Note: the PDK is modified. The flow below ran on IHP SG13G2 with a modified .lib file, in which the cells' delays, pin capacitances and power were randomly rescaled. The results are therefore not those of the original IHP SG13G2. The other PDK files (.lef, .gds, wire RC) are unchanged.

`src/rtl/i2c_read_arbiter_pkg.sv`:
```
// Shared definitions for the i2c read arbiter: FSM state codes, MPU6050
// register map, default slave address and a width helper.
package i2c_read_arbiter_pkg;

  // FSM state codes
  localparam logic [1:0] ST_IDLE  = 2'd0;
  localparam logic [1:0] ST_ISSUE = 2'd1;
  localparam logic [1:0] ST_WAIT  = 2'd2;
  localparam logic [1:0] ST_RESP  = 2'd3;

  // MPU6050 register addresses
  localparam logic [7:0] ACCEL_XOUT_H = 8'h3B;
  localparam logic [7:0] ACCEL_XOUT_L = 8'h3C;
  localparam logic [7:0] ACCEL_YOUT_H = 8'h3D;
  localparam logic [7:0] ACCEL_YOUT_L = 8'h3E;
  localparam logic [7:0] ACCEL_ZOUT_H = 8'h3F;
  localparam logic [7:0] ACCEL_ZOUT_L = 8'h40;
  localparam logic [7:0] PWR_MGMT_1   = 8'h6B;

  // Default 7-bit slave address
  localparam logic [6:0] SLAVE_ADDR   = 7'h68;

  // Bits needed to index/count n values, never less than 1
  function automatic int bits_for(input int n);
    return (n > 1) ? $clog2(n) : 1;
  endfunction

endpackage

```
`src/rtl/i2c_read_arbiter_rr_pick.sv`:
```
// Round-robin picker: first set request at or after ptr, wrapping.
module rr_pick #(
  parameter int NUM_REQ = 2,
  parameter int IW      = 1
) (
  input  logic [NUM_REQ-1:0] req,
  input  logic [IW-1:0]      ptr,
  output logic [NUM_REQ-1:0] grant,
  output logic [IW-1:0]      idx,
  output logic               any
);

  // Scan from farthest to nearest so the nearest request at/after ptr wins
  always_comb begin
    int j;
    j     = 0;
    grant = '0;
    idx   = '0;
    any   = |req;
    for (int k = NUM_REQ - 1; k >= 0; k--) begin
      j = int'(ptr) + k;
      if (j >= NUM_REQ) j = j - NUM_REQ;
      if (req[j[IW-1:0]]) begin
        grant              = '0;
        grant[j[IW-1:0]]   = 1'b1;
        idx                = j[IW-1:0];
      end
    end
  end

endmodule

```
`src/rtl/i2c_read_arbiter.sv`:
```
// Shares a single i2c_master read engine between NUM_REQ requesters.
// Round-robin grant, start/available handshake toward the master, byte
// routed back to the winner only, per-phase timeout reported as rsp_err.
module i2c_read_arbiter
  import i2c_read_arbiter_pkg::*;
#(
  parameter int NUM_REQ        = 2,
  parameter int TIMEOUT_CYCLES = 100000
) (
  input  logic                 clk,
  input  logic                 reset,
  input  logic [NUM_REQ-1:0]   req_valid,
  input  logic [8*NUM_REQ-1:0] req_reg,
  output logic [NUM_REQ-1:0]   req_grant,
  output logic [NUM_REQ-1:0]   rsp_valid,
  output logic [7:0]           rsp_data,
  output logic                 rsp_err,
  output logic                 busy,
  output logic                 m_start,
  output logic [7:0]           m_data_in,
  input  logic [7:0]           m_data_out,
  input  logic                 m_data_out_available,
  input  logic                 m_available
);

  localparam int IW = bits_for(NUM_REQ);
  localparam int CW = bits_for(TIMEOUT_CYCLES);
  localparam logic [CW-1:0] CNT_LAST = CW'(TIMEOUT_CYCLES - 1);
  localparam logic [CW-1:0] CNT_MAX  = '1;

  logic [1:0]               state_q, state_d;
  logic [IW-1:0]            rr_q, rr_d;
  logic [IW-1:0]            win_q, win_d;
  logic [CW-1:0]            cnt_q, cnt_d;
  logic [NUM_REQ-1:0]       req_grant_q, req_grant_d;
  logic [NUM_REQ-1:0]       rsp_valid_q, rsp_valid_d;
  logic [7:0]               rsp_data_q, rsp_data_d;
  logic                     rsp_err_q, rsp_err_d;
  logic                     busy_q, busy_d;
  logic                     m_start_q, m_start_d;
  logic [7:0]               m_data_in_q, m_data_in_d;

  logic [NUM_REQ-1:0]       pick_oh;
  logic [IW-1:0]            pick_idx;
  logic                     pick_any;
  logic [NUM_REQ-1:0][7:0]  reg_arr;
  logic [NUM_REQ-1:0]       win_oh;
  logic                     timeout;

  assign reg_arr = req_reg;
  assign win_oh  = NUM_REQ'(1) << win_q;
  assign timeout = (cnt_q == CNT_LAST);

  rr_pick #(.NUM_REQ(NUM_REQ), .IW(IW)) u_pick (
    .req   (req_valid),
    .ptr   (rr_q),
    .grant (pick_oh),
    .idx   (pick_idx),
    .any   (pick_any)
  );

  // Next-state and next-output logic for the arbitration FSM
  always_comb begin
    state_d     = state_q;
    rr_d        = rr_q;
    win_d       = win_q;
    req_grant_d = '0;
    rsp_valid_d = '0;
    rsp_data_d  = rsp_data_q;
    rsp_err_d   = 1'b0;
    busy_d      = busy_q;
    m_start_d   = m_start_q;
    m_data_in_d = m_data_in_q;
    case (state_q)
      ST_IDLE: begin
        if (pick_any) begin
          win_d       = pick_idx;
          req_grant_d = pick_oh;
          m_data_in_d = reg_arr[pick_idx];
          busy_d      = 1'b1;
          rr_d        = (pick_idx == IW'(NUM_REQ - 1)) ? '0 : pick_idx + 1'b1;
          state_d     = ST_ISSUE;
        end
      end
      ST_ISSUE: begin
        // Master has taken the request once it goes unavailable under start
        if (m_start_q && !m_available) begin
          m_start_d = 1'b0;
          state_d   = ST_WAIT;
        end else if (timeout) begin
          m_start_d   = 1'b0;
          rsp_data_d  = 8'h00;
          rsp_err_d   = 1'b1;
          rsp_valid_d = win_oh;
          state_d     = ST_RESP;
        end else begin
          m_start_d = m_available;
        end
      end
      ST_WAIT: begin
        if (m_data_out_available) begin
          rsp_data_d  = m_data_out;
          rsp_valid_d = win_oh;
          state_d     = ST_RESP;
        end else if (timeout) begin
          rsp_data_d  = 8'h00;
          rsp_err_d   = 1'b1;
          rsp_valid_d = win_oh;
          state_d     = ST_RESP;
        end
      end
      ST_RESP: begin
        busy_d  = 1'b0;
        state_d = ST_IDLE;
      end
      default: state_d = ST_IDLE;
    endcase
    // Phase counter restarts on every state change and saturates
    if (state_d != state_q)  cnt_d = '0;
    else if (cnt_q != CNT_MAX) cnt_d = cnt_q + 1'b1;
    else                     cnt_d = cnt_q;
  end

  // Control state: FSM, round-robin pointer, winner, phase counter
  always_ff @(posedge clk or negedge reset) begin
    if (!reset) begin
      state_q <= ST_IDLE;
      rr_q    <= '0;
      win_q   <= '0;
      cnt_q   <= '0;
    end else begin
      state_q <= state_d;
      rr_q    <= rr_d;
      win_q   <= win_d;
      cnt_q   <= cnt_d;
    end
  end

  // Registered outputs toward requesters and the master
  always_ff @(posedge clk or negedge reset) begin
    if (!reset) begin
      req_grant_q <= '0;
      rsp_valid_q <= '0;
      rsp_data_q  <= '0;
      rsp_err_q   <= 1'b0;
      busy_q      <= 1'b0;
      m_start_q   <= 1'b0;
      m_data_in_q <= '0;
    end else begin
      req_grant_q <= req_grant_d;
      rsp_valid_q <= rsp_valid_d;
      rsp_data_q  <= rsp_data_d;
      rsp_err_q   <= rsp_err_d;
      busy_q      <= busy_d;
      m_start_q   <= m_start_d;
      m_data_in_q <= m_data_in_d;
    end
  end

  assign req_grant = req_grant_q;
  assign rsp_valid = rsp_valid_q;
  assign rsp_data  = rsp_data_q;
  assign rsp_err   = rsp_err_q;
  assign busy      = busy_q;
  assign m_start   = m_start_q;
  assign m_data_in = m_data_in_q;

endmodule

```
`config.mk`:
```
export PLATFORM = ihp-sg13g2
export DESIGN_NAME = i2c_read_arbiter
export DESIGN_NICKNAME = d
export VERILOG_FILES = /design/src/rtl/i2c_read_arbiter_pkg.sv /design/src/rtl/i2c_read_arbiter_rr_pick.sv /design/src/rtl/i2c_read_arbiter.sv
export SDC_FILE = /design/constraint.sdc
export NUM_CORES = 1
export LEC_CHECK = 0
export BUFFER_PORTS_ARGS = -buffer_cell sg13g2_buf_2
export CORE_ASPECT_RATIO = 0.7
export CORE_MARGIN = 20
export CORE_UTILIZATION = 30
export CTS_BUF_LIST = sg13g2_buf_8
export DETAILED_ROUTE_END_ITERATION = 8
export LIB_FILES = /design/modified/sg13g2_stdcell_typ_1p20V_25C.lib
export PLACE_DENSITY = 0.56
export SETUP_SLACK_MARGIN = 0.02
export SYNTH_ARGS = -nofsm -noshare
export SYNTH_HDL_FRONTEND = slang
export SYNTH_SLANG_ARGS = --single-unit
```
`constraint.sdc`:
```
create_clock -name clk -period 1 [get_ports clk]
set_clock_uncertainty 0.05 [all_clocks]
set_input_delay 0.05 -clock clk [delete_from_list [all_inputs] [get_ports clk]]
set_output_delay 0.05 -clock clk [all_outputs]
set_load 0.01 [all_outputs]
```
`ihp-sg13g2_excerpts/config.mk`:
```
# Some lines of ihp-sg13g2/config.mk
# A value set with ?= is a default, which the design's own settings replace.
export DONT_USE_CELLS += \
sg13g2_lgcp_1 \
sg13g2_sighold \
sg13g2_slgcp_1 \
sg13g2_dfrbp_2
export IO_PLACER_V ?= Metal2
export IO_PLACER_H ?= Metal3
export MIN_ROUTING_LAYER    ?= Metal2
export MAX_ROUTING_LAYER    ?= Metal5
```
`ihp-sg13g2_excerpts/tech.lef`:
```
# Some lines of ihp-sg13g2/lef/sg13g2_tech.lef
LAYER Metal2
  TYPE ROUTING ;
  DIRECTION VERTICAL ;
  PITCH 0.48 ;
  WIDTH 0.20 ;
END Metal2
LAYER Metal3
  TYPE ROUTING ;
  DIRECTION HORIZONTAL ;
  PITCH 0.42 ;
  WIDTH 0.20 ;
END Metal3
LAYER Metal4
  TYPE ROUTING ;
  DIRECTION VERTICAL ;
  PITCH 0.48 ;
  WIDTH 0.20 ;
END Metal4
LAYER Metal5
  TYPE ROUTING ;
  DIRECTION HORIZONTAL ;
  PITCH 0.42 ;
  WIDTH 0.20 ;
END Metal5
# Some lines of ihp-sg13g2/lef/sg13g2_stdcell.lef
SITE CoreSite
  CLASS CORE ;
  SIZE 0.48 BY 3.78 ;
END CoreSite
```
`ihp-sg13g2_excerpts/setRC.tcl`:
```
# Some lines of ihp-sg13g2/setRC.tcl
# Resistance in kohm and capacitance in pF, per um of wire. Final timing uses extracted values instead.
set_layer_rc -layer Metal2 -resistance 2.53519E-03 -capacitance 1.69121E-04
set_layer_rc -layer Metal3 -resistance 1.54329E-03 -capacitance 1.82832E-04
set_layer_rc -layer Metal4 -resistance 6.31424E-04 -capacitance 1.66454E-04
set_layer_rc -layer Metal5 -resistance 6.84051E-04 -capacitance 8.57431E-05
set_wire_rc -signal -resistance 2.07259E-03 -capacitance 1.73072E-04
set_wire_rc -clock -resistance 2.48603E-03 -capacitance 1.44812E-04
```
`ihp-sg13g2_excerpts/modified/cells.lib`:
```
/* Modified .lib (not the original IHP SG13G2 values) */
/* An excerpt, not the whole library; the values are the modified ones that the flow read. Cells:
   for some kinds of gate, the type with the most instances after synthesis of run 1. Some cells of
   the worst setup path after layout of run 1 are included. Some of that path's arcs have their
   delay table, with only the index points near the path's slews and loads. Of an arc's conditions,
   only those that set its delay on the path are kept. Further tables are examples, with their first
   few index points only. Other cells, attributes and tables are omitted. */
/* /design/modified/sg13g2_stdcell_typ_1p20V_25C.lib (modified) */
library (sg13g2_stdcell_typ_1p20V_25C) {
  delay_model : table_lookup;
  capacitive_load_unit (1,pf);
  leakage_power_unit : "1pW";
  time_unit : "1ns";
  voltage_unit : "1V";
  nom_voltage : 1.2;
  power_lut_template (POWER_7x7ds1) {
    variable_1 : input_transition_time;
    variable_2 : total_output_net_capacitance;
  }
  lu_table_template (TIMING_DELAY_7x7ds1) {
    variable_1 : input_net_transition;
    variable_2 : total_output_net_capacitance;
  }
  power_lut_template (passive_POWER_7x1ds1) {
    variable_1 : input_transition_time;
  }
  cell (sg13g2_a221oi_1) {
    area : 14.5152;
    pin (Y) {
      direction : "output";
      function : "!((A1*A2)+(B1*B2)+C1)";
      timing () {
        related_pin : "B2";
        timing_sense : negative_unate;
        timing_type : combinational;
        when : "(A1 * !A2 * B1 * !C1)";
        cell_rise (TIMING_DELAY_7x7ds1) {
          index_1 ("0.0966, 0.174");
          index_2 ("0.001, 0.0234");
          values ( \
            "0.0844855, 0.209306", \
            "0.0976432, 0.225891" \
          );
        }
      }
    }
    pin (A1) {
      direction : "input";
      capacitance : 0.00219525;
      rise_capacitance : 0.00217652;
      fall_capacitance : 0.00221397;
    }
    pin (A2) {
      direction : "input";
      capacitance : 0.00222183;
      rise_capacitance : 0.00225756;
      fall_capacitance : 0.0021861;
    }
    pin (B1) {
      direction : "input";
      capacitance : 0.00216415;
      rise_capacitance : 0.002158;
      fall_capacitance : 0.00217031;
    }
    pin (B2) {
      direction : "input";
      capacitance : 0.00223524;
      rise_capacitance : 0.00228308;
      fall_capacitance : 0.0021874;
    }
    pin (C1) {
      direction : "input";
      capacitance : 0.00211337;
      rise_capacitance : 0.00217069;
      fall_capacitance : 0.00205604;
    }
  }
  cell (sg13g2_a22oi_1) {
    area : 10.8486;
    cell_leakage_power : 181.913;
    pin (Y) {
      direction : "output";
      function : "!((A1*A2)+(B1*B2))";
      internal_power () {
        related_pin : "B2";
        rise_power (POWER_7x7ds1) {
          index_1 ("0.0186, 0.0966, 0.174");
          index_2 ("0.001, 0.0234, 0.039");
          values ( \
            "0.00208456, 0.0022814, 0.0022719", \
            "0.00187124, 0.00209925, 0.00214792", \
            "0.00191345, 0.00208361, 0.00207674" \
          );
        }
      }
    }
    pin (A1) {
      direction : "input";
      capacitance : 0.00229667;
      rise_capacitance : 0.00227962;
      fall_capacitance : 0.00231372;
    }
    pin (A2) {
      direction : "input";
      capacitance : 0.00229081;
      rise_capacitance : 0.00232882;
      fall_capacitance : 0.0022528;
    }
    pin (B1) {
      direction : "input";
      capacitance : 0.00224802;
      rise_capacitance : 0.00234954;
      fall_capacitance : 0.00214652;
    }
    pin (B2) {
      direction : "input";
      capacitance : 0.00223139;
      rise_capacitance : 0.0022783;
      fall_capacitance : 0.00218448;
    }
  }
  cell (sg13g2_and3_1) {
    area : 12.7008;
    cell_leakage_power : 168.661;
    pin (X) {
      direction : "output";
      function : "(A*B*C)";
      timing () {
        related_pin : "A";
        timing_sense : positive_unate;
        timing_type : combinational;
        cell_rise (TIMING_DELAY_7x7ds1) {
          index_1 ("0.0186, 0.0966, 0.174");
          index_2 ("0.001, 0.0234, 0.039");
          values ( \
            "0.0710213, 0.130751, 0.165482", \
            "0.096143, 0.156276, 0.191235", \
            "0.114431, 0.175777, 0.210752" \
          );
        }
      }
    }
    pin (A) {
      direction : "input";
      capacitance : 0.00197786;
      rise_capacitance : 0.00197231;
      fall_capacitance : 0.00198341;
    }
    pin (B) {
      direction : "input";
      capacitance : 0.00196124;
      rise_capacitance : 0.00199409;
      fall_capacitance : 0.00192839;
    }
    pin (C) {
      direction : "input";
      capacitance : 0.00196753;
      rise_capacitance : 0.00200976;
      fall_capacitance : 0.00192531;
    }
  }
  cell (sg13g2_buf_1) {
    area : 7.2576;
    cell_leakage_power : 92.6663;
    pin (X) {
      direction : "output";
      function : "A";
      timing () {
        related_pin : "A";
        timing_sense : positive_unate;
        timing_type : combinational;
        cell_rise (TIMING_DELAY_7x7ds1) {
          index_1 ("0.0186, 0.0966");
          index_2 ("0.0234, 0.039");
          values ( \
            "0.117621, 0.162069", \
            "0.152213, 0.196733" \
          );
        }
      }
    }
    pin (A) {
      direction : "input";
      capacitance : 0.00203705;
      rise_capacitance : 0.00206346;
      fall_capacitance : 0.00201065;
    }
  }
  cell (sg13g2_dfrbpq_1) {
    area : 48.9888;
    cell_leakage_power : 520.726;
    pin (Q) {
      direction : "output";
      function : "IQ";
      timing () {
        related_pin : "CLK";
        timing_sense : non_unate;
        timing_type : rising_edge;
        cell_rise (TIMING_DELAY_7x7ds1) {
          index_1 ("0.0186, 0.0966");
          index_2 ("0.001, 0.0234");
          values ( \
            "0.0859716, 0.121856", \
            "0.106636, 0.142836" \
          );
        }
      }
    }
    pin (CLK) {
      direction : "input";
      capacitance : 0.00243732;
      rise_capacitance : 0.00261303;
      fall_capacitance : 0.00223232;
      internal_power () {
        rise_power (passive_POWER_7x1ds1) {
          index_1 ("0.0186, 0.0966");
          values ( \
            "0.00938978, 0.00906142" \
          );
        }
      }
    }
    pin (D) {
      direction : "input";
      capacitance : 0.00124927;
      rise_capacitance : 0.00124039;
      fall_capacitance : 0.00125815;
    }
    pin (RESET_B) {
      direction : "input";
      capacitance : 0.00447626;
      rise_capacitance : 0.004485;
      fall_capacitance : 0.00446897;
    }
    ff (IQ,IQN) {
      clear : "RESET_B'";
      clocked_on : "CLK";
      next_state : "D";
    }
  }
  cell (sg13g2_inv_1) {
    area : 5.4432;
    cell_leakage_power : 55.4428;
    pin (Y) {
      direction : "output";
      function : "!(A)";
      timing () {
        related_pin : "A";
        timing_sense : negative_unate;
        timing_type : combinational;
        cell_rise (TIMING_DELAY_7x7ds1) {
          index_1 ("0.0186, 0.0966, 0.174");
          index_2 ("0.001, 0.0234, 0.039");
          values ( \
            "0.0162461, 0.0670686, 0.101228", \
            "0.0314684, 0.100629, 0.13615", \
            "0.0390728, 0.127214, 0.166877" \
          );
        }
      }
    }
    pin (A) {
      direction : "input";
      capacitance : 0.00200722;
      rise_capacitance : 0.00204344;
      fall_capacitance : 0.001971;
    }
  }
  cell (sg13g2_nand2_1) {
    area : 7.2576;
    cell_leakage_power : 72.3086;
    pin (Y) {
      direction : "output";
      function : "!(A*B)";
      timing () {
        related_pin : "A";
        timing_sense : negative_unate;
        timing_type : combinational;
        cell_fall (TIMING_DELAY_7x7ds1) {
          index_1 ("0.0186, 0.0966, 0.174");
          index_2 ("0.001, 0.0234, 0.039");
          values ( \
            "0.0192956, 0.0794509, 0.120245", \
            "0.033876, 0.105983, 0.147313", \
            "0.0420945, 0.128767, 0.172922" \
          );
        }
      }
      internal_power () {
        related_pin : "B";
        rise_power (POWER_7x7ds1) {
          index_1 ("0.0186, 0.0966");
          index_2 ("0.001, 0.0234");
          values ( \
            "0.00186061, 0.00200133", \
            "0.0017151, 0.00187149" \
          );
        }
      }
    }
    pin (A) {
      direction : "input";
      capacitance : 0.00294365;
      rise_capacitance : 0.00298619;
      fall_capacitance : 0.0029011;
    }
    pin (B) {
      direction : "input";
      capacitance : 0.00303768;
      rise_capacitance : 0.00315795;
      fall_capacitance : 0.0029174;
    }
  }
  cell (sg13g2_nor2_1) {
    area : 7.2576;
    cell_leakage_power : 63.0219;
    pin (Y) {
      direction : "output";
      function : "!(A+B)";
    }
    pin (A) {
      direction : "input";
      capacitance : 0.00234132;
      rise_capacitance : 0.00231938;
      fall_capacitance : 0.00236327;
    }
    pin (B) {
      direction : "input";
      capacitance : 0.00224768;
      rise_capacitance : 0.00230443;
      fall_capacitance : 0.00219091;
    }
  }
  cell (sg13g2_nor2_2) {
    area : 10.8864;
    pin (Y) {
      direction : "output";
      function : "!(A+B)";
      timing () {
        related_pin : "B";
        timing_sense : negative_unate;
        timing_type : combinational;
        cell_rise (TIMING_DELAY_7x7ds1) {
          index_1 ("0.0966, 0.174, 0.3294, 0.6408");
          index_2 ("0.0234, 0.039, 0.0648");
          values ( \
            "0.0812776, 0.109754, 0.155693", \
            "0.0985839, 0.129579, 0.176783", \
            "0.125048, 0.162679, 0.216105", \
            "0.162577, 0.211624, 0.278683" \
          );
        }
      }
    }
    pin (A) {
      direction : "input";
      capacitance : 0.00446856;
      rise_capacitance : 0.00443335;
      fall_capacitance : 0.00450376;
    }
    pin (B) {
      direction : "input";
      capacitance : 0.00431533;
      rise_capacitance : 0.00442836;
      fall_capacitance : 0.00420228;
    }
  }
  cell (sg13g2_o21ai_1) {
    area : 9.072;
    cell_leakage_power : 129.173;
    pin (Y) {
      direction : "output";
      function : "!((A1+A2)*B1)";
      timing () {
        related_pin : "A1";
        timing_sense : negative_unate;
        timing_type : combinational;
        cell_rise (TIMING_DELAY_7x7ds1) {
          index_1 ("0.0186, 0.0966");
          index_2 ("0.001, 0.0234");
          values ( \
            "0.0461206, 0.154303", \
            "0.0657903, 0.176662" \
          );
        }
      }
    }
    pin (A1) {
      direction : "input";
      capacitance : 0.00323669;
      rise_capacitance : 0.00332561;
      fall_capacitance : 0.00314776;
    }
    pin (A2) {
      direction : "input";
      capacitance : 0.00320698;
      rise_capacitance : 0.00338644;
      fall_capacitance : 0.00302751;
    }
    pin (B1) {
      direction : "input";
      capacitance : 0.00308124;
      rise_capacitance : 0.00316764;
      fall_capacitance : 0.00299485;
    }
  }
  cell (sg13g2_or3_1) {
    area : 12.7008;
    cell_leakage_power : 175.569;
    pin (X) {
      direction : "output";
      function : "(A+B+C)";
      timing () {
        related_pin : "A";
        timing_sense : positive_unate;
        timing_type : combinational;
        cell_rise (TIMING_DELAY_7x7ds1) {
          index_1 ("0.0186, 0.0966, 0.174");
          index_2 ("0.001, 0.0234, 0.039");
          values ( \
            "0.0600375, 0.122943, 0.163594", \
            "0.0980611, 0.161334, 0.201947", \
            "0.123912, 0.1882, 0.228778" \
          );
        }
      }
    }
    pin (A) {
      direction : "input";
      capacitance : 0.00204944;
      rise_capacitance : 0.0020578;
      fall_capacitance : 0.00204109;
    }
    pin (B) {
      direction : "input";
      capacitance : 0.00199683;
      rise_capacitance : 0.00202586;
      fall_capacitance : 0.0019678;
    }
    pin (C) {
      direction : "input";
      capacitance : 0.00189843;
      rise_capacitance : 0.00197452;
      fall_capacitance : 0.00182236;
    }
  }
}
```
(results with the modified .lib)
### Yosys cells after proc, flatten, opt, wreduce, memory -nomap -nowiden

Cells that the tools add are included.

| operators by class | value |
|---|---|
| shift-type cells | 1 |
| $lt $le $gt $ge | 7 |
| muxes and demuxes | 42 |
| reduce and logical (&&, ||, !) cells | 12 |
| add/subtract/negate cells | 5 |
| equality and inequality tests | 8 |

Operator list:

| kind | count |
|---|---|
| 2-to-1 mux 8 bit | 5 |
| 2-to-1 mux 17 bit | 2 |
| 2-to-1 mux 2 bit | 11 |
| adder 17 x 1 -> 17 bit, second input constant | 1 |
| == test 17 bit, second input constant | 1 |
| 2-to-1 mux 1 bit | 17 |
| != test 17 bit, second input constant | 1 |
| case mux 8 bit (2 select lines) | 1 |
| case mux 2 bit (4 select lines) | 1 |
| < comparator 1 x 2 -> 1 bit, second input constant | 3 |
| AND reduction 2 bit | 3 |
| nonzero test 2 bit | 3 |
| == test 2 bit, second input constant | 2 |
| != test 2 bit, second input constant | 2 |
| case mux 1 bit (2 select lines) | 2 |
| case mux 2 bit (2 select lines) | 1 |
| logical AND 1 bit | 3 |
| adder 1 x 1 -> 2 bit, second input constant | 1 |
| demux 1 bit (select 1 bit) | 2 |
| == test 2 x 1 -> 1 bit, second input constant | 1 |
| >= comparator 1 bit, second input constant | 2 |
| >= comparator 1 x 2 -> 1 bit, second input constant | 1 |
| >= comparator 2 bit, second input constant | 1 |
| logical NOT 2 bit | 1 |
| 6 further kinds | 7 |

| word-level totals | value |
|---|---|
| logic and storage cells | 86 |
| register bits | 44 |

### Logic depth before layout (Yosys ltp)

Gate-level depths: netlist of run 1.

| logic depth | value |
|---|---|
| word-level depth | 11 |
| gate-level depth with buffers | 7 |

### Cells and area by module

A second synthesis of run 1 with hierarchy kept.

| unflattened totals | value |
|---|---|
| cell total of the unflattened synthesis | 210 |
| area total of the unflattened synthesis | 3744.9 um^2 |

Modules (own cells, without submodules):

| module | seq. area each (um^2) | cells each | area an instance (um^2) | times used |
|---|---|---|---|---|
| i2c_read_arbiter | 2155.5 | 204 | 3695.9 | 1 |
| rr_pick | 0.0 | 6 | 49.0 | 1 |

### Worst setup path before layout of run 1

Ideal clock, no wire load.

| timing | value |
|---|---|
| path kind | reg-to-reg |
| from | reg cnt_q[11] |
| to | reg cnt_q[10] |
| path buffers | 3 |
| stages on the path, launching flop included | 8 |
| slack | 0.278 ns |
| data arrival time | 0.603 ns |
| period minus slack after synthesis | 0.722 ns |
| library setup time | 0.069 ns |
| path through | dfrbpq_1 > buf_8 > nor4_2 > and4_1 > a21o_2 > buf_8 > buf_16 > a221oi_1 |

| on the way | value |
|---|---|
| word-level cells in the longest chain between the ends | 6 |
| elaborated cells between the ends (all ways) | 9 |
| those cells by class | eq/ne: 3; mux: 5; reduce/logical: 1 |

Ends and longest elaborated chain:

| element | line | source |
|---|---|---|
| start, declared | i2c_read_arbiter.sv:34 | `logic [CW-1:0] cnt_q, cnt_d;` |
| start signal, assigned | i2c_read_arbiter.sv:135 | `cnt_q <= cnt_d;` |
| == test 17 bit | i2c_read_arbiter.sv:52 | `assign timeout = (cnt_q == CNT_LAST);` |
| 2-to-1 mux 2 bit | i2c_read_arbiter.sv:90, i2c_read_arbiter.sv:105 |  |
| 2-to-1 mux 2 bit, on equally long branches | i2c_read_arbiter.sv:101, i2c_read_arbiter.sv:87 |  |
| case mux 2 bit (4 select lines) | i2c_read_arbiter.sv:74 | `case (state_q)` |
| != test 2 bit | i2c_read_arbiter.sv:119 | `if (state_d != state_q) cnt_d = '0;` |
| 2-to-1 mux 17 bit / nonzero test 2 bit (equally long branches) | - |  |

Several ways; a longest one is shown, not always the timed one.
A chain may end at the register's enable or synchronous reset.

### Worst setup path in the final report of run 1

| timing | value |
|---|---|
| from | reg cnt_q[11] |
| to | reg cnt_q[5] |

Same word-level chain as after synthesis.

### The excerpt's cells in the synthesized netlist of run 1

Cells by type:

| cell type | count | area of all instances (um^2) |
|---|---|---|
| dfrbpq_1 | 44 | 2155.5 |
| nand2_1 | 42 | 304.8 |
| o21ai_1 | 18 | 163.3 |
| nor2_1 | 17 | 123.4 |
| a22oi_1 | 16 | 173.6 |
| a221oi_1 | 10 | 145.2 |
| and3_1 | 7 | 88.9 |
| inv_1 | 7 | 38.1 |
| buf_1 | 6 | 43.5 |
| or3_1 | 3 | 38.1 |
| nor2_2 | 1 | 10.9 |
| other types (19) | 61 | 707.6 |
| total | 232 | 3992.9 |

### Cell delays on the worst setup path of the routed design of run 1

With extracted wires. A load is pins plus wire; the timer also models wire resistance, so a delay can differ from the table's value at that load.

| start of the path | value |
|---|---|
| path kind | reg-to-reg |
| clock arrival at the launching flip-flop | 0.1697 ns |

Arc by arc:

| cell type | timing arc | transitions | wire delay to the input (ns) | input slew (ns) | load capacitance (pF) | arc delay (ns) |
|---|---|---|---|---|---|---|
| dfrbpq_1 | CLK -> Q | rise -> rise | 0.0000 | 0.0260 | 0.0203 | 0.1186 |
| buf_1 | A -> X | rise -> rise | 0.0004 | 0.0495 | 0.0235 | 0.1314 |
| nand4_1 | B -> Y | rise -> fall | 0.0002 | 0.1040 | 0.0268 | 0.1990 |
| nor2_2 | B -> Y | fall -> rise | 0.0001 | 0.2021 | 0.0309 | 0.1186 |
| nand2_1 | A -> Y | rise -> fall | 0.0005 | 0.1012 | 0.0254 | 0.1125 |
| a221oi_1 | B2 -> Y | fall -> rise | 0.0006 | 0.1054 | 0.0025 | 0.0946 |

| at the end point | value |
|---|---|
| data arrival time | 0.9462 ns |
| data required time | 1.0527 ns |
| slack | 0.1065 ns |

(results with the modified .lib)
==> impl_metrics.json, run 1 <==
{
  "status": "complete, no violations",
  "postCtsResizedCells": 0,
  "yosysSeqAreaShare_pct": 54.0,
  "routed.top_layer": "Metal4",
  "grt_max_degree": 9,
  "synth_top_area_share_pct": 54.0,
  "cp_max_fo": 7,
  "crit_arrival_ns": 0.95,
  "slowest_stage": "nand4_1",
  "multiInputGateArea_sq_mm": 0.00164,
  "grt_first_pass_wirelength_mm": 12.8,
  "min_period_ns": 0.894,
  "final-setup-viol-count": 0,
  "vias": 2025,
  "peakVddDrop_uv": 13900,
  "dr.pass1.iters": 4,
  "io_buffers": 52,
  "fin_crit_sh_pct": 89.4,
  "grt_pass1_vias": 2145,
  "ctsRootBufferMaster": "buf_8",
  "grt_overflow": 0,
  "drv_fanout": 0,
  "synth-simple-area-share_pct": 25.1,
  "post-cts-setup-buffers": 0,
  "slew_viol_final": 0,
  "max_clock_freq_mhz": 1120,
  "cts_sinks": 44,
  "ys_ff_latch": 44,
  "start_util_pct": 32.1,
  "htreeDepth": 3,
  "drt_iter0_drc": 99,
  "ant_nets": 0,
  "ys_top_cells_by_area": "dfrbpq_1 (54%), nand2_1 (7.6%), a22oi_1 (4.3%)",
  "cts_tree": "done",
  "final_core_util_pct": 41.0,
  "die_y_um": 137,
  "synth_compound_area_share_pct": 16.0,
  "critPathCaptureType": "flip-flop",
  "finalNetCount": 358,
  "clk_latency_ns": 0.17,
  "cp-start-kind": "flip-flop",
  "fin_hold_ws_ns": 0.0152,
  "clockBufferDepth": 2,
  "metal4_length_um": 62,
  "drive_gt1_share_pct": 20.0,
  "wl_per_cell_um": 25.5,
  "slew_headroom_pct": 91.9,
  "leakagePower_uw": 0.541,
  "grtUsageTotal_pct": 4.70,
  "fin_area_sq_mm": 0.00510,
  "tap_cells": 0,
  "crit_required_ns": 1.05,
  "post-dp-hpwl_mm": 6.48,
  "synth_area_sq_mm": 0.00399,
  "dieArea_sq_mm": 0.0243,
  "slowest_delay_ns": 0.20,
  "clk_pin_slew_ns": 0.03,
  "tightest_slew_ns": 0.202,
  "antenna_found_initial": 0,
  "synthFlopType": "dfrbpq_1",
  "postPlaceCellArea_sq_mm": 0.00446,
  "routed_via_density": 6.14,
  "seqCellArea_sq_mm": 0.00216,
  "die_w_um": 178,
  "post-place-cells": 292,
  "drc": 0,
  "synthCells": 232,
  "rsz0062_at_grt": "false",
  "rows": 24,
  "wl_metal2_mm": 4.11,
  "crit_chain": "buf_1, nand4_1, nor2_2, nand2_1, a221oi_1",
  "synth_xor_area_share_pct": 0,
  "power_density_mw_per_mm2": 925,
  "antenna_cells": 0,
  "synth_nets": 262,
  "hold_violations": 0,
  "finalWirelength_mm": 8.42,
  "gp_congestion": 0.488,
  "synthTopCellsByCount": "dfrbpq_1 (44), nand2_1 (42), o21ai_1 (18), nor2_1 (17), a22oi_1 (16)",
  "synth_comb_area_leader": "simple AND/OR/NAND/NOR gates",
  "num_io_pins": 53,
  "wl_metal3_mm": 4.25,
  "maxCapViolations": 0,
  "muxShareOfSynthArea_pct": 0,
  "syn_to_final_growth_pct": 27.8,
  "setup_tns_ns": 0,
  "synth_area_leader_cell": "dfrbpq_1",
  "critical_path_class": "flip-flop to flip-flop",
  "hp-class": "input pin to async pin",
  "fin_cells": 330,
  "yosysMostFrequentCell": "dfrbpq_1",
  "hold_buffers": 25,
  "fillers": 753,
  "numCtsBuffers": 9,
  "yosysWarnings": 1,
  "worstRegToRegCells": 5,
  "synth_cell_types": 30,
  "core-area_sq_mm": 0.0125,
  "avgSynthCellArea_sq_um": 17.2
}
[logic make-up (layout without fill, tap and decap cells)]
| logic type | after synthesis | in the layout |
|---|---|---|
| compound gates | 59 | 59 |
| simple gates | 111 | 111 |
| buf+inv | 18 | 116 |
| flops | 44 | 44 |
[critical path, delay by kind of cell, from the launching register on]
kind | cells | cell delay [ns]
compound gates | 1 | 0.09
flops | 1 | 0.12
buf+inv | 1 | 0.13
simple gates | 3 | 0.43
[cells in the final DEF (no fill, tap or decap), types with 4 or more instances in the layout]
| cell type | Yosys | final |
|---|---|---|
| nand2b_1 | 5 | 5 |
| a21o_1 | 4 | 4 |
| dfrbpq_1 | 44 | 44 |
| nand3_1 | 6 | 6 |
| nand2_1 | 42 | 42 |
| a22oi_1 | 16 | 16 |
| a21oi_1 | 10 | 10 |
| dlygate4sd3_1 | 0 | 25 |
| and3_1 | 7 | 7 |
| buf_2 | 1 | 53 |
| and4_1 | 5 | 5 |
| o21ai_1 | 18 | 18 |
| inv_1 | 7 | 11 |
| buf_8 | 2 | 10 |
| a221oi_1 | 10 | 10 |
| buf_1 | 6 | 17 |
| nand4_1 | 7 | 7 |
| and2_1 | 7 | 7 |
| nor2_1 | 17 | 17 |
[sequential cells by signal, indices dropped and copies added, names as in the netlist, 2 cells and up]
signal	cells
req_grant	2
rsp_valid	2
rsp_data	8
state_q	2
cnt_q	17
m_data_in	8
[where the power goes]
group	internal, uW	switching, uW
sequential	2590	174
clock	465	415
combinational	435	639
[cell type report]
cell class / count / share of cell area, %
sequential: 44 / 42.2
multi-input combinational: 170 / 32.1
timing repair buffer: 96 / 20.3
clock buffer: 9 / 4.16
inverter: 7 / 0.747
clock inverter: 4 / 0.427
[final timing paths]
kind,startpoint,slack [ns],end
min in group clk,m_data_out_available,0.02,rsp_err$_DFF_PN0_
min,reset,0.02,rsp_data[6]$_DFFE_PN0P_
max in group asynchronous,reset,0.57,cnt_q[16]$_DFFE_PN0P_
min reg2reg,win_q$_DFFE_PN0P_,0.08,rsp_valid[0]$_DFF_PN0_
max reg2reg,cnt_q[11]$_DFFE_PN0P_,0.11,cnt_q[5]$_DFFE_PN0P_
max,cnt_q[11]$_DFFE_PN0P_,0.11,cnt_q[5]$_DFFE_PN0P_
[routing by layer]
metal   track usage (%)  vias up
Metal5                0        -
Metal4                0        0
Metal3             8.98       15
Metal2             9.90      944
Metal1                -     1066
[stage by stage]
stage               setup slack (ns)  power, uW
finish                         0.106       4720
global route                  0.0666       4980
CTS                            0.121       4760
detailed placement             0.127       3820
global placement               0.120       3800
floorplan                      0.278       3430
Power figures use the tool's default switching activity.
==> run 2: changes to the inputs <==
--- a/config.mk
+++ b/config.mk
@@ -6,13 +6,15 @@
 export NUM_CORES = 1
 export LEC_CHECK = 0
 export BUFFER_PORTS_ARGS = -buffer_cell sg13g2_buf_2
+export CELL_PAD_IN_SITES_DETAIL_PLACEMENT = 1
+export CELL_PAD_IN_SITES_GLOBAL_PLACEMENT = 2
 export CORE_ASPECT_RATIO = 0.7
 export CORE_MARGIN = 20
 export CORE_UTILIZATION = 30
 export CTS_BUF_LIST = sg13g2_buf_8
 export DETAILED_ROUTE_END_ITERATION = 8
 export LIB_FILES = /design/modified/sg13g2_stdcell_typ_1p20V_25C.lib
-export PLACE_DENSITY = 0.56
+export PLACE_DENSITY = 0.77
 export SETUP_SLACK_MARGIN = 0.02
 export SYNTH_ARGS = -nofsm -noshare
 export SYNTH_HDL_FRONTEND = slang
(results with the modified .lib)
==> run 2 against run 1 <==
Net effect: largest cell class unchanged; die area unchanged; core utilization about the same; non-clock buffer count down 1; sequential power about the same; flip-flop and latch count unchanged; setup slack worse by 0.030 ns; combinational power about the same; clock-buffer cell count unchanged; via count down 2.6%; critical path depth unchanged; design area about the same; clock power about the same.
==> impl_metrics.json, run 2 (synthesized netlist as in run 1, its figures left out) <==
{
  "status": "complete, no violations",
  "ant_nets": 0,
  "critPathCaptureType": "flip-flop",
  "r2r_start": "state_q[1]$_DFF_PN0_",
  "grt_overflow": 0,
  "num_io_pins": 53,
  "clockBufferDepth": 2,
  "fin_area_sq_mm": 0.00510,
  "crit_chain": "nor2_1, and3_1, a22oi_1, dlygate4sd3_1, nand2_1",
  "cp_max_fo": 6,
  "final_common_cell": "buf_2",
  "max_clock_freq_mhz": 1080,
  "tightest_slew_ns": 0.197,
  "ctsRootBufferMaster": "buf_8",
  "routed_via_density": 5.99,
  "final-setup-viol-count": 0,
  "drc": 0,
  "rsz0062_at_grt": "false",
  "setup_tns_ns": 0,
  "rows": 24,
  "fin_hold_ws_ns": 0.0114,
  "critPathBufInv": 1,
  "leakagePower_uw": 0.506,
  "maxCapViolations": 0,
  "regToRegSetupSlack_ns": 0.08,
  "io_buffers": 52,
  "slowest_stage": "dlygate4sd3_1",
  "hp-class": "input pin to async pin",
  "cp-start-kind": "flip-flop",
  "die_y_um": 137,
  "crit_family": "buffers and inverters",
  "grtUsageTotal_pct": 5.13,
  "start_util_pct": 32.1,
  "peakVddDrop_uv": 10100,
  "cts_tree": "done",
  "largest_reg_flops": 17,
  "clk_latency_ns": 0.17,
  "slew_headroom_pct": 92.2,
  "syn_to_final_growth_pct": 27.7,
  "drv_fanout": 0,
  "fin_crit_sh_pct": 92.4,
  "cts_sinks": 44,
  "crit_arrival_ns": 0.98,
  "finalNetCount": 357,
  "slew_viol_final": 0,
  "post-dp-hpwl_mm": 6.94,
  "postPlaceCellArea_sq_mm": 0.00443,
  "wl_per_cell_um": 27.9,
  "finalWirelength_mm": 9.17,
  "dieArea_sq_mm": 0.0243,
  "r2r_end": "m_data_in[3]$_DFFE_PN0P_",
  "min_period_ns": 0.924,
  "dr.pass1.iters": 4,
  "die_w_um": 178,
  "worstRegToRegCells": 5,
  "layout_common_cells": "buf_2 (54), dfrbpq_1 (44), nand2_1 (42)",
  "htreeDepth": 3,
  "largest_register": "cnt_q",
  "postCtsResizedCells": 0,
  "grt_pass1_vias": 2112,
  "vias": 1972,
  "grt_first_pass_wirelength_mm": 13.8,
  "antenna_cells": 0,
  "post-cts-setup-buffers": 0,
  "power_density_mw_per_mm2": 929,
  "gp_congestion": 0.500,
  "hold_buffers": 27,
  "core-area_sq_mm": 0.0125,
  "clk_pin_slew_ns": 0.03,
  "hold_violations": 0,
  "drive_gt1_share_pct": 20.1,
  "drt_iter0_drc": 54,
  "power_uw": 4740,
  "crit_required_ns": 1.06,
  "numCtsBuffers": 9,
  "tap_cells": 0,
  "slowest_delay_ns": 0.38,
  "final_core_util_pct": 41.0,
  "grt_max_degree": 9,
  "antenna_found_initial": 0,
  "critical_path_class": "flip-flop to flip-flop"
}
## run 2: cell count changes in the layout (fill, tap and decap cells not counted), sizes merged
cell | previous run | this run
dlygate4sd3 | 25 | 27
buf | 80 | 77
## run 2: worst max-delay path by stage
stage	start	end	cells past startpoint
floorplan	cnt_q[11]$_DFFE_PN0P_	cnt_q[10]$_DFFE_PN0P_	7
global placement	cnt_q[11]$_DFFE_PN0P_	cnt_q[5]$_DFFE_PN0P_	5
detailed placement	cnt_q[11]$_DFFE_PN0P_	cnt_q[4]$_DFFE_PN0P_	5
CTS	state_q[1]$_DFF_PN0_	m_data_in[3]$_DFFE_PN0P_	5
global route	m_available	cnt_q[4]$_DFFE_PN0P_	7
finish	state_q[1]$_DFF_PN0_	m_data_in[3]$_DFFE_PN0P_	5
## run 2: final cells by class
| type | instances | area [sq um] |
|---|---|---|
| multi-input cells | 170 | 1640 |
| fillers | 861 | 7350 |
| clock buffers | 9 | 212 |
| repair buffers | 95 | 1030 |
| inverters | 7 | 38.1 |
| flip-flops and latches | 44 | 2160 |
| clock inverters | 4 | 21.8 |
## run 2: worst register-to-register path, delay by kind of cell, from the launching register on
| family | cells | stage delay (ns) |
|---|---|---|
| AOI/OAI and AO/OA | 1 | 0.05 |
| buffers and inverters | 1 | 0.38 |
| DFF | 1 | 0.11 |
| and+or+nand+nor | 3 | 0.27 |
## run 2: per-layer routing
| layer | wire, um | track usage (%) | vias up | part of all wire (%) |
|---|---|---|---|---|
| Metal5 | 0 | 0 | - | 0 |
| Metal4 | 30 | 0 | 0 | 0.33 |
| Metal3 | 4430 | 9.15 | 6 | 48 |
| Metal2 | 4710 | 11.7 | 901 | 51 |
| Metal1 | - | - | 1065 | - |
## run 2: where the power goes
part           switching (uW)  internal (uW)  total (uW)
registers                 169           2590        2760
clock network             414            465         880
logic                     645            449        1090
total                    1230           3510        4740
## run 2: stage by stage
step                      std cells  setup WS [ns]
after global placement          289          0.147
after floorplan                 232          0.278
final                           329         0.0764
after global routing            329         0.0245
after detailed placement        289          0.142
after CTS                       329         0.0763
==> run 3: changes to the inputs <==
--- a/config.mk
+++ b/config.mk
@@ -9,7 +9,6 @@
 export CELL_PAD_IN_SITES_DETAIL_PLACEMENT = 1
 export CELL_PAD_IN_SITES_GLOBAL_PLACEMENT = 2
 export CORE_ASPECT_RATIO = 0.7
-export CORE_MARGIN = 20
 export CORE_UTILIZATION = 30
 export CTS_BUF_LIST = sg13g2_buf_8
 export DETAILED_ROUTE_END_ITERATION = 8
(results with the modified .lib)
==> run 3 against run 2 <==
Net effect: routed wire length grew 0.28%; critical path depth is the same; largest power group unchanged; non-clock buffer count is the same; via count grew 4.2%; design area shrank 0.18%; clock power grew 2%; core utilization shrank 1.7 points; highest routed layer is now Metal5; worst hold slack gained 0.013 ns; critical path type unchanged.
==> impl_metrics.json, run 3 (synthesized netlist as in run 1, its figures left out) <==
{
  "status": "complete, no violations",
  "antenna_found_initial": 0,
  "critical_path_class": "flip-flop to flip-flop",
  "p_int_uw": 3490,
  "leakagePower_uw": 0.539,
  "hold_buffers": 25,
  "start_util_pct": 30.8,
  "grt_max_degree": 9,
  "wl_metal3_mm": 4.16,
  "slew_viol_final": 0,
  "rsz0062_at_grt": "false",
  "maxCapViolations": 0,
  "clk_pin_slew_ns": 0.03,
  "seqPwrFrac_pct": 58.2,
  "drc": 0,
  "min_period_ns": 0.890,
  "fin_crit_sh_pct": 89.0,
  "peakVddDrop_uv": 5720,
  "clockBufferDepth": 2,
  "numCtsBuffers": 9,
  "routed.top_layer": "Metal5",
  "core-area_sq_mm": 0.0130,
  "slowest_delay_ns": 0.38,
  "rows": 25,
  "pwr-share-clk_pct": 18.9,
  "clk_latency_ns": 0.17,
  "largest_register": "cnt_q",
  "slew_headroom_pct": 91.2,
  "final_core_util_pct": 39.2,
  "num_io_pins": 53,
  "power_uw": 4750,
  "grtUsageTotal_pct": 5.59,
  "dr.pass1.iters": 4,
  "layout_common_cells": "buf_2 (54), dfrbpq_1 (44), nand2_1 (42)",
  "grt_first_pass_wirelength_mm": 14.4,
  "cts_tree": "done",
  "dieArea_sq_mm": 0.0227,
  "postCtsResizedCells": 0,
  "slowest_stage": "dlygate4sd3_1",
  "critPathCaptureType": "flip-flop",
  "drive_gt1_share_pct": 20.1,
  "crit_family": "buffers and inverters",
  "io_buffers": 52,
  "vias": 2055,
  "ant_nets": 0,
  "ctsRootBufferMaster": "buf_8",
  "die_y_um": 132,
  "critPathBufInv": 1,
  "largest_reg_flops": 17,
  "crit_arrival_ns": 0.95,
  "cp_max_fo": 4,
  "power_switching_uw": 1260,
  "power_density_mw_per_mm2": 932,
  "crit_required_ns": 1.06,
  "post-place-cells": 290,
  "wl_per_cell_um": 27.9,
  "multiInputGateArea_sq_mm": 0.00164,
  "wl_metal2_mm": 4.94,
  "grt_overflow": 0,
  "cp-start-kind": "flip-flop",
  "crit_chain": "nor2_1, and3_1, a22oi_1, dlygate4sd3_1, nand2_1",
  "hold_violations": 0,
  "routed_via_density": 6.25,
  "final-setup-viol-count": 0,
  "finalNetCount": 357,
  "hp-class": "input pin to flip-flop",
  "final_common_cell": "buf_2",
  "grt_pass1_vias": 2242,
  "drv_fanout": 0,
  "max_clock_freq_mhz": 1120,
  "fin_cells": 329,
  "cts_sinks": 44,
  "tightest_slew_ns": 0.221,
  "post-cts-setup-buffers": 0,
  "antenna_cells": 0,
  "metal4_length_um": 75,
  "fin_hold_ws_ns": 0.0239,
  "gp_congestion": 0.480,
  "fillers": 918,
  "seqCellArea_sq_mm": 0.00216,
  "comb_power_share_pct": 22.9,
  "post-dp-hpwl_mm": 6.70,
  "finalWirelength_mm": 9.19,
  "htreeDepth": 3,
  "tap_cells": 0,
  "syn_to_final_growth_pct": 27.5,
  "drt_iter0_drc": 90,
  "p_sw_share_pct": 26.6,
  "setup_tns_ns": 0,
  "die_w_um": 173
}
run 3: cell count changes in the layout (fill, tap and decap cells not counted), sizes merged:
cell,delta
buf,+1
dlygate4sd3,-1
run 3: path summary, 6_finish.rpt:
kind	from	endpoint	slack (ns)	cells past startpoint
worst max-delay path	state_q[0]$_DFF_PN0_	m_data_in[3]$_DFFE_PN0P_	0.11	5
worst min-delay path	m_data_out_available	rsp_valid[1]$_DFF_PN0_	0.02	3
worst max register to register	state_q[0]$_DFF_PN0_	m_data_in[3]$_DFFE_PN0P_	0.11	5
worst min register to register	win_q$_DFFE_PN0P_	rsp_valid[0]$_DFF_PN0_	0.08	1
max in group asynchronous	reset	rsp_data[6]$_DFFE_PN0P_	0.13	4
min in group asynchronous	reset	cnt_q[5]$_DFFE_PN0P_	0.37	2
run 3: worst reg2reg max path, stage delays in order (launching register included):
cell and delay (ns):
dfrbpq_1 0.11, nor2_1 0.07, and3_1 0.15, a22oi_1 0.05, dlygate4sd3_1 0.38, nand2_1 0.02
run 3: cell type report:
cell class | count | area share, %
repair buffers | 95 | 20.1
multi-input cells | 170 | 32.2
clock buffers | 9 | 4.17
clock inverters | 4 | 0.428
flip-flops and latches | 44 | 42.3
inverters | 7 | 0.748
run 3: layer usage:
| metal | up-vias | track usage (%) |
|---|---|---|
| Metal5 | - | 0 |
| Metal1 | 1066 | - |
| Metal4 | 2 | 0 |
| Metal2 | 972 | 13.8 |
| Metal3 | 15 | 9.13 |
run 3: through the flow:
step | cell area, sq um | setup WS (ns)
2_1_floorplan | 3990 | 0.278
3_3_place_gp | 4430 | 0.172
3_5_place_dp | 4430 | 0.165
4_1_cts | 5070 | 0.111
5_1_grt | 5090 | 0.0645
6_report | 5090 | 0.110
run 3: power groups by stage:
stage                     registers [uW]  logic, uW  clock network (uW)
after detailed placement            2780       1040                   0
after floorplan                     2820        615                   0
after global routing                2810       1250                 988
after global placement              2770       1020                   0
final                               2760       1090                 897
after CTS                           2770       1110                 922
